===== src/rtl/karatsuba_overlap_pipe.sv =====
// rtl/karatsuba_overlap_pipe.sv - Karatsuba GF(2) recombination stage with 2-deep valid/ready pipeline
//
// Purpose:
//   Takes the three half-width carry-less partial products of one Karatsuba
//   level (lo = a0*b0, mid, hi = a1*b1). It optionally corrects the middle
//   term, then overlap-XORs them into a single 2N-1 bit carry-less product:
//     prod = lo ^ (mid_c << N/2) ^ (hi << N)
//   Stage 1 registers lo / corrected mid / hi. Stage 2 registers the
//   overlapped product. Both stages use full valid/ready backpressure, and
//   the stage sustains one product per cycle.
//
// Ports:
//   clk        rising-edge clock
//   rst        asynchronous, active-high reset
//   in_valid   partial-product set presented
//   in_ready   stage can accept the set this cycle (combinational from out_ready)
//   in_mode    0: in_mid already corrected, 1: in_mid is raw (a0^a1)(b0^b1)
//   in_lo      low product  a0*b0           (N-1 bits)
//   in_mid     middle product               (N-1 bits)
//   in_hi      high product a1*b1           (N-1 bits)
//   out_valid  product valid
//   out_ready  downstream accepts
//   out_prod   carry-less product           (2N-1 bits)
//   prod_count number of products accepted downstream (wraps)
//
// N must be even and >= 4.

module karatsuba_overlap_pipe #(
  parameter int N     = 64,
  parameter int CNT_W = 16
) (
  input  logic             clk,
  input  logic             rst,
  input  logic             in_valid,
  output logic             in_ready,
  input  logic             in_mode,
  input  logic [N-2:0]     in_lo,
  input  logic [N-2:0]     in_mid,
  input  logic [N-2:0]     in_hi,
  output logic             out_valid,
  input  logic             out_ready,
  output logic [2*N-2:0]   out_prod,
  output logic [CNT_W-1:0] prod_count
);

  localparam int H  = N / 2;
  localparam int OW = 2 * N - 1;

  logic             r_s1_valid;
  logic [N-2:0]     r_s1_lo;
  logic [N-2:0]     r_s1_mid;
  logic [N-2:0]     r_s1_hi;
  logic             r_out_valid;
  logic [OW-1:0]    r_out_prod;
  logic [CNT_W-1:0] r_count;

  logic             w_in_fire;
  logic             w_s2_load;
  logic             w_out_fire;
  logic [N-2:0]     w_mid_c;
  logic [OW-1:0]    w_overlap;

  // Stage 2 refills whenever its slot is empty or being drained this cycle.
  // Stage 1 may therefore accept a new set in the same cycle it hands off,
  // which is what gives one product per cycle without a skid buffer.
  assign w_s2_load  = r_s1_valid && (!r_out_valid || out_ready);
  assign in_ready   = !r_s1_valid || w_s2_load;
  assign w_in_fire  = in_valid && in_ready;
  assign w_out_fire = r_out_valid && out_ready;

  // A raw middle product still contains a0*b0 ^ a1*b1. Removing both leaves
  // the cross terms a0*b1 ^ a1*b0.
  assign w_mid_c = in_mode ? (in_mid ^ in_lo ^ in_hi) : in_mid;

  // Zero-extend each N-1 bit term to 2N-1 bits before shifting. Bits that a
  // term does not cover then contribute 0 to the XOR.
  always_comb begin
    w_overlap = {{N{1'b0}}, r_s1_lo};
    w_overlap = w_overlap ^ ({{N{1'b0}}, r_s1_mid} << H);
    w_overlap = w_overlap ^ ({{N{1'b0}}, r_s1_hi} << N);
  end

  always_ff @(posedge clk or posedge rst) begin
    if (rst) begin
      r_s1_valid <= 1'b0;
      r_s1_lo    <= '0;
      r_s1_mid   <= '0;
      r_s1_hi    <= '0;
    end else if (w_in_fire) begin
      r_s1_valid <= 1'b1;
      r_s1_lo    <= in_lo;
      r_s1_mid   <= w_mid_c;
      r_s1_hi    <= in_hi;
    end else if (w_s2_load) begin
      r_s1_valid <= 1'b0;
    end
  end

  always_ff @(posedge clk or posedge rst) begin
    if (rst) begin
      r_out_valid <= 1'b0;
      r_out_prod  <= '0;
    end else if (w_s2_load) begin
      r_out_valid <= 1'b1;
      r_out_prod  <= w_overlap;
    end else if (out_ready) begin
      r_out_valid <= 1'b0;
    end
  end

  always_ff @(posedge clk or posedge rst) begin
    if (rst) begin
      r_count <= '0;
    end else if (w_out_fire) begin
      r_count <= r_count + CNT_W'(1);
    end
  end

  assign out_valid  = r_out_valid;
  assign out_prod   = r_out_prod;
  assign prod_count = r_count;

endmodule


===== config.mk =====
export PLATFORM = ihp-sg13g2
export DESIGN_NAME = karatsuba_overlap_pipe
export DESIGN_NICKNAME = d
export VERILOG_FILES = /design/src/rtl/karatsuba_overlap_pipe.sv
export SDC_FILE = /design/constraint.sdc
export NUM_CORES = 1
export LEC_CHECK = 0
export ABC_AREA = 1
export CORE_UTILIZATION = 42
export CTS_CLUSTER_SIZE = 4
export DETAILED_ROUTE_END_ITERATION = 16
export DONT_BUFFER_PORTS = 1
export GPL_ROUTABILITY_DRIVEN = 0
export PLACE_DENSITY = 0.58
export SYNTH_ARGS = -nofsm -noshare
export SYNTH_HDL_FRONTEND = slang
export SYNTH_SLANG_ARGS = --single-unit
export TNS_END_PERCENT = 5

===== constraint.sdc =====
create_clock -name clk -period 8.75 [get_ports clk]
set_clock_uncertainty 0.2 [all_clocks]
set_input_delay 0.4375 -clock clk [delete_from_list [all_inputs] [get_ports clk]]
set_output_delay 0.4375 -clock clk [all_outputs]
set_load 0.02 [all_outputs]

==> results of run 1 <==
-- routing by layer --
metal / vias to the layer above / routed length (um)
Metal5: - / 0
Metal4: 0 / 672
Metal3: 143 / 24500
Metal2: 4786 / 29200
Metal1: 5194 / -
-- worst max-delay path, stage by stage --
cell	delay [ns]
dlygate4sd3_1	0.39
inv_1	0.07
nand3_1	0.24
nand2_1	0.27
buf_1	0.22
buf_1	0.17
buf_1	0.22
buf_1	0.19
buf_1	0.16
buf_1	0.17
buf_1	0.20
buf_1	0.19
nor2_1	0.07
a21oi_1	0.07
-- through the flow --
stage / power, W / setup WS (ns)
detailed placement: 0.00329 / 5.80
global route: 0.00601 / 5.55
CTS: 0.00585 / 5.82
global placement: 0.00329 / 5.85
finish: 0.00582 / 5.76
floorplan: 0.00316 / 2.28
-- where the power goes --
group | internal, W | switching (W)
sequential | 0.00254 | 0.000331
clock | 0.00186 | 0.000638
combinational | 0.000239 | 0.000216
-- layout make-up --
type / instances / area (um2) / area share
Multi-Input combinational cell: 804 / 8840 / 0.258
Clock buffer: 113 / 5100 / 0.149
Timing Repair Buffer: 309 / 3730 / 0.109
Inverter: 42 / 229 / 0.00667
Clock inverter: 1 / 7.26 / 0.000212
Sequential cell: 334 / 16400 / 0.477
-- cells by family after synthesis --
family,Yosys count,share of synthesized area
flip-flops,334,0.632
AND/OR/NAND/NOR,223,0.0651
AO/OA/AOI/OAI,320,0.112
buffers and inverters,105,0.0270
XOR/XNOR,134,0.0751
multiplexers,127,0.0890
-- sequential cells by signal (all words and copies together) (netlist names) --
name	count
out_prod	127
r_s1_hi	63
r_s1_lo	63
r_s1_mid	63
prod_count	16
out_valid	1
r_s1_valid	1
-- cell usage after synthesis, drive strengths merged --
library cell and instances:
mux2 127, nand2 169, nor2 39, nand3 2
dfrbpq 334, nor2b 5, xnor2 68, nand4 3
nor3 4, and2 1, a21oi 100, xor2 66
buf 63, inv 42, o21ai 220
-- worst max path at each step --
| stage | startpoint | end | slack, ns | cells past startpoint |
|---|---|---|---|---|
| finish | out_ready | r_s1_lo[12] | 5.76 | 14 |
| global route | out_ready | r_s1_mid[11] | 5.55 | 14 |
| CTS | out_ready | r_s1_lo[12] | 5.82 | 14 |
| detailed placement | out_ready | r_s1_mid[11] | 5.80 | 13 |
| global placement | out_ready | r_s1_mid[11] | 5.85 | 13 |
| floorplan | rst | out_prod[0] | 2.28 | 1 |
-- placed cells by master, fill, tap and decap left out, types with 2 or more instances in the layout --
master / instances
mux2_1: 127
nand2_2: 2
buf_16: 112
o21ai_1: 220
nand4_1: 3
inv_1: 42
nand3_1: 2
xor2_1: 66
nand2_1: 167
dfrbpq_1: 334
nor3_2: 3
nor2_1: 38
buf_1: 145
dlygate4sd3_1: 164
xnor2_1: 68
a21oi_1: 100
nor2b_1: 4
==> impl_metrics.yaml, run 1 <==
sta:
  tightest_slew_ns: 0.272
  finalHoldViolations: 0
  setup_tns_ns: 0
  finalSetupViolCount: 0
  min_period_ns: 2.99
  relSlewSlack: 0.891
  fmax_mhz: 334
  drv_fanout: 1
  timing.hold.ws_ns: 0.0358
  rsz0062_at_grt: "false"
  fin_crit_sh: 0.342
  slew_violations: 0
cells_and_area:
  antenna_cells: 0
  area_growth_pct: 32.3
  final_core_util: 0.563
  design_area_um2: 34300
  final.fill_count: 2980
  layout.cells.non_filler: 1603
  drive_gt1_frac: 0.0755
  nets: 1786
setup_path:
  regToRegStartpoint: "out_valid"
  r2r-end: "r_s1_lo[12]"
  cp.required_ns: 8.82
  reg2reg_depth: 12
  r2r_slack_ns: 5.93
  arrival_ns: 3.07
  path_class: "in2reg"
  cp-end-kind: "flip-flop"
  path_max_fanout: 8
  start_kind: "primary input"
routing:
  wl_um: 54400
  wl_per_cell_um: 33.9
  firstDrtPassIters: 4
  viasPerCell: 6.32
  drt_iter0_drc: 491
  drc: 0
  postRouteAntennaNets: 0
  via_count: 10123
logic_synthesis:
  synth_cells: 1243
  yosysUniqueCellTypes: 20
  yosys_warnings: 1
  ys_ff_latch: 334
  synth_area_um2: 25900
  synth_top_cell_area_share: 0.632
  synthTopCellsByArea: "dfrbpq_1 63%, mux2_1 8.9%, o21ai_1 7.7%"
  avgSynthCellArea_um2: 20.8
  synthesis.nets: 1437
  yosysTopAreaCell: "dfrbpq_1"
  synth_seq_area_share: 0.632
hold_path:
  whs_endpoint: "r_s1_mid[23]"
  min_from: "in_mid[23]"
  hold_depth: 2
  hp-class: "in2reg"
floorplanning:
  initial_core_util: 0.426
  dieHeight_um: 283
  fp.coreArea_um2: 60900
  tapCellCount: 0
  die_x_um: 283
  rows: 65
  ioPinCount: 339
  dieArea_um2: 80300
clock_network:
  cts_tree: "done"
  htree_levels: 4
  clockBufferDepth: 3
  clkTransAtPathRegs_ns: 0.02
  clock-sinks: 334
  cts_hold_buffers: 164
  cts_setup_buffers: 0
  post_cts_resized: 0
  cts_buffers: 101
  worstSkewPairLatency_ns: 0.41
  ctsRootBufferMaster: "buf_8"
global_route:
  grt-busiest-layer: "Metal2"
  metal2_usage: 0.216
  grt_use_total: 0.0886
  use_metal4: 0.00102
  grt_max_degree: 17
  grt_pass1_wl_um: 82200
  use_metal3: 0.144
  grt_overflow: 0
  grt_pass1_vias: 10855
  antenna_found_initial: 0
outcome:
  violations: "fanout limit"
  outcome: "finished, violations left"
power:
  powerDensity_nw_per_um2: 170
  leakage_nw: 2010
  vdd_ir_drop_max_v: 0.00480
placement:
  post_dp_cell_area_um2: 26500
  place_inst: 1325
  hpwl_um: 39900
  io_buffers: 0
run:
  maxCapViolations: 0
Power figures use the tool's default switching activity.
==> inputs of run 2 (changes only) <==
==> constraint.sdc (replaced) <==
create_clock -name clk -period 3.01 [get_ports clk]
set_clock_uncertainty 0.2 [all_clocks]
set_input_delay 0.1505 -clock clk [delete_from_list [all_inputs] [get_ports clk]]
set_output_delay 0.1505 -clock clk [all_outputs]
set_load 0.02 [all_outputs]
==> impl_metrics.yaml, run 2 (synthesis gave the netlist of run 1 again) <==
outcome:
  outcome: "finished, violations left"
  violations: "fanout limit"
setup_path:
  crit_family: "simple AND/OR/NAND/NOR gates"
  path_max_fanout: 7
  cp-end-kind: "flip-flop"
  start_kind: "flip-flop"
  cp.required_ns: 3.10
  arrival_ns: 2.07
  cpMaxStageDelayCell: "nand2_1"
  cpPeakStageDelay_ns: 0.32
  crit_top_cell: "buf_1"
  path_buf_inv: 3
  cp_cell_sequence: "nand3_1 -> nand2_1 -> buf_1 -> buf_1 -> buf_1 -> mux2_1"
  path_class: "reg2reg"
floorplanning:
  dieHeight_um: 283
  fp.coreArea_um2: 60900
  dieArea_um2: 80300
  tapCellCount: 0
  die_x_um: 283
  rows: 65
  ioPinCount: 339
  initial_core_util: 0.426
sta:
  relSlewSlack: 0.816
  min_period_ns: 1.98
  fmax_mhz: 505
  slew_violations: 0
  setup_tns_ns: 0
  fin_crit_sh: 0.658
  drv_fanout: 1
  fin_ws_ns: 1.03
  rsz0062_at_grt: "false"
  tightest_slew_ns: 0.462
  finalHoldViolations: 0
  finalSetupViolCount: 0
cells_and_area:
  largest_reg_flops: 127
  area_growth_pct: 34.6
  nets: 1826
  antenna_cells: 0
  final_cell_mix: "334 x dfrbpq_1, 220 x o21ai_1, 191 x dlygate4sd3_1, 167 x nand2_1, 148 x buf_1"
  drive_gt1_frac: 0.0803
  layout.cells.non_filler: 1643
  final_core_util: 0.573
  final_common_cell: "dfrbpq_1"
clock_network:
  ctsRootBufferMaster: "buf_8"
  clockBufferDepth: 3
  cts_buffers: 101
  htree_levels: 4
  clock-sinks: 334
  cts_setup_buffers: 0
  worstSkewPairLatency_ns: 0.40
  clkTransAtPathRegs_ns: 0.02
  post_cts_resized: 0
  cts_tree: "done"
placement:
  place_inst: 1338
  dp_slack_ns: 0.942
  hpwl_um: 40400
  io_buffers: 0
global_route:
  antenna_found_initial: 0
  grt_pass1_vias: 10839
  grt_use_total: 0.0883
  grt_overflow: 0
  grt_pass1_wl_um: 81600
  grt_max_degree: 17
power:
  powerDensity_nw_per_um2: 487
  leakage_nw: 1980
  vdd_ir_drop_max_v: 0.00442
routing:
  drt_iter0_drc: 473
  firstDrtPassIters: 4
  wl_um: 54500
  wl_metal3_um: 24600
  drc: 0
  routed-wl-metal4_um: 928
  via_count: 10228
  viasPerCell: 6.23
  drt-metal2-wl_um: 29000
  wl_per_cell_um: 33.2
  postRouteAntennaNets: 0
hold_path:
  hp-class: "in2reg"
run:
  maxCapViolations: 0
## run 2: cell types whose count changed in the layout (fill, tap and decap cells not counted), sizes merged
cell / previous run / this run
buf: 258 / 271
dlygate4sd3: 164 / 191
## run 2: final cells by class
class / count / area [um2]
fill: 2955 / 26000
multi-input combinational: 804 / 8840
timing repair buffer: 349 / 4320
clock inverter: 1 / 7.26
sequential: 334 / 16400
clock buffer: 113 / 5100
inverter: 42 / 234
## run 2: routing by layer
layer | global-route usage | vias to the layer above | part of all wire
Metal2 | 0.215 | 4783 | 0.53
Metal5 | 0 | - | 0
Metal3 | 0.144 | 142 | 0.45
Metal1 | - | 5303 | -
Metal4 | 0.000696 | 0 | 0.017
## run 2: where the power goes
part           internal, W  switching (W)
registers          0.00739       0.000960
logic             0.000727       0.000656
clock network      0.00540        0.00184
## run 2: repair_timing
item | CTS | global route
hold endpoints to repair | 248 | 0
hold buffers | 191 | 0
endpoints found under the setup margin | 0 | 0
## run 2: per-stage QoR
step	hold WS (ns)	total power [W]	area (um2)
after floorplan	0.0646	0.00906	25900
after global routing	0.0338	0.0175	34900
after detailed placement	0.0727	0.00960	26600
after global placement	0.0682	0.00956	26600
final	0.0316	0.0170	34900
after CTS	0.0283	0.0171	34900
## run 2: worst paths after layout
check | from | endpoint | slack, ns | cells past startpoint
worst min-delay path | in_valid | r_s1_mid[33] | 0.03 | 3
max in group asynchronous | rst | out_prod[12] | 1.56 | 6
worst min register to register | r_s1_lo[18] | r_s1_lo[18] | 0.09 | 2
worst max-delay path | out_valid | r_s1_lo[38] | 1.03 | 6
worst max register to register | out_valid | r_s1_lo[38] | 1.03 | 6
min in group asynchronous | rst | r_s1_lo[54] | 0.12 | 2
## run 2: tightest hold or removal path, delay by kind of cell
| kind | cells | cell delay (ns) |
|---|---|---|
| compound gates | 1 | 0.08 |
| buf+inv | 1 | 0.19 |
| simple gates | 1 | 0.18 |
==> inputs of run 3 (changes only) <==
==> constraint.sdc (replaced) <==
create_clock -name clk -period 1.9 [get_ports clk]
set_clock_uncertainty 0.2 [all_clocks]
set_input_delay 0.095 -clock clk [delete_from_list [all_inputs] [get_ports clk]]
set_output_delay 0.095 -clock clk [all_outputs]
set_load 0.02 [all_outputs]
==> impl_metrics.yaml, run 3 (synthesis gave the netlist of run 1 again) <==
setup_path:
  cp.required_ns: 1.98
  arrival_ns: 1.88
  cp-end-kind: "flip-flop"
  start_kind: "flip-flop"
  reg2reg_depth: 7
  path_class: "reg2reg"
  path_max_fanout: 8
floorplanning:
  dieArea_um2: 80300
  initial_core_util: 0.426
  fp.coreArea_um2: 60900
  die_x_um: 283
  rows: 65
  ioPinCount: 339
  tapCellCount: 0
  dieHeight_um: 283
sta:
  rsz0062_at_grt: "false"
  setup_tns_ns: 0
  finalHoldViolations: 0
  drv_fanout: 1
  min_period_ns: 1.80
  tightest_slew_ns: 0.249
  relSlewSlack: 0.901
  fin_crit_sh: 0.950
  fmax_mhz: 554
  slew_violations: 0
  finalSetupViolCount: 0
global_route:
  grt_pass1_vias: 11298
  grt_pass1_wl_um: 84900
  antenna_found_initial: 0
  grt_max_degree: 17
  grt_overflow: 0
  grt_use_total: 0.0910
placement:
  post_dp_cell_area_um2: 26900
  hpwl_um: 39900
  io_buffers: 0
  place_inst: 1360
hold_path:
  hp-class: "in2reg"
  hold_depth: 6
routing:
  viasPerCell: 6.11
  drt_iter0_drc: 513
  via_count: 10675
  drc: 0
  wl_per_cell_um: 32.1
  postRouteAntennaNets: 0
  firstDrtPassIters: 4
  wl_um: 56100
clock_network:
  clock-sinks: 334
  ctsRootBufferMaster: "buf_8"
  cts_tree: "done"
  worstSkewPairLatency_ns: 0.41
  cts_buffers: 101
  cts_setup_buffers: 0
  htree_levels: 4
  clkTransAtPathRegs_ns: 0.02
  clockBufferDepth: 3
cells_and_area:
  layout.cells.non_filler: 1747
  design_area_um2: 36500
  nets: 1930
  largest_reg_flops: 127
  antenna_cells: 0
  area_growth_pct: 40.9
  drive_gt1_frac: 0.0904
  final_common_cell: "dfrbpq_1"
  final.fill_count: 2778
  final_cell_mix: "333 x dfrbpq_1, 273 x dlygate4sd3_1, 220 x o21ai_1, 167 x nand2_1, 145 x buf_1"
  final_core_util: 0.600
power:
  vdd_ir_drop_max_v: 0.0235
  combPwrFrac: 0.092
  p_switching_w: 0.00553
  p_int_w: 0.0217
  pwr-share-clk: 0.422
  seq_power_share: 0.486
  swShare: 0.203
  leakage_nw: 1930
  powerDensity_nw_per_um2: 746
outcome:
  violations: "fanout limit"
  outcome: "finished, violations left"
run:
  maxCapViolations: 0
run 3: cell types whose count changed in the layout (fill, tap and decap cells not counted), sizes merged:
cell         before  now
buf             271  293
dlygate4sd3     191  273
run 3: layout make-up:
class                           instances  area [um2]  share of cell area
Clock inverter                          1        7.26            0.000199
Sequential cell                       334       16400               0.448
Timing Repair Buffer                  453        5940               0.163
Multi-Input combinational cell        804        8840               0.242
Clock buffer                          113        5100               0.140
Inverter                               42         241             0.00661
run 3: layer usage:
layer	wire length (um)	up-vias	track usage
Metal4	686	0	0.000107
Metal2	30400	5030	0.224
Metal5	0	-	0
Metal1	-	5503	-
Metal3	25000	142	0.147
run 3: final timing paths:
kind / from / endpoint / slack [ns]
setup / recovery: out_valid / r_s1_hi[47] / 0.1
hold / removal: in_mode / r_s1_mid[8] / 0.03
setup reg to reg: out_valid / r_s1_hi[47] / 0.1
hold reg to reg: r_s1_lo[24] / r_s1_lo[24] / 0.09
max in group asynchronous: rst / r_s1_mid[44] / 0.71
min in group asynchronous: rst / r_s1_hi[16] / 0.23
run 3: metrics by stage:
stage / power, W / setup WS (ns) / hold slack (ns)
4_1_cts: 0.0273 / 0.0103 / 0.000104
6_report: 0.0272 / 0.0957 / 0.0310
2_1_floorplan: 0.0143 / 0.405 / 0.00914
3_5_place_dp: 0.0152 / 0.269 / 0.0141
5_1_grt: 0.0281 / 0.00529 / 0.0000133
3_3_place_gp: 0.0152 / 0.268 / 0.0120
run 3: power groups by stage:
stage          Clock (W)  Sequential (W)  Combinational, W
5_1_grt           0.0119          0.0134           0.00277
3_3_place_gp           0          0.0133           0.00187
2_1_floorplan          0          0.0129           0.00147
4_1_cts           0.0116          0.0133           0.00247
6_report          0.0115          0.0132           0.00250
3_5_place_dp           0          0.0133           0.00191
run 3: worst max-delay path, stage by stage, from the launching register on:
cell and delay [ns]:
dfrbpq_2 0.24, nand3_1 0.12, nand2_1 0.13, buf_8 0.12, buf_2 0.13, buf_2 0.17, mux2_1 0.18, dlygate4sd3_1 0.39
run 3: timing repair:
item / 4_1_cts / 5_1_grt
hold buffers: 267 / 6
endpoints found under the hold margin: 268 / 6
gates resized for setup: 0 / 6
endpoints found under the setup margin: 0 / 33
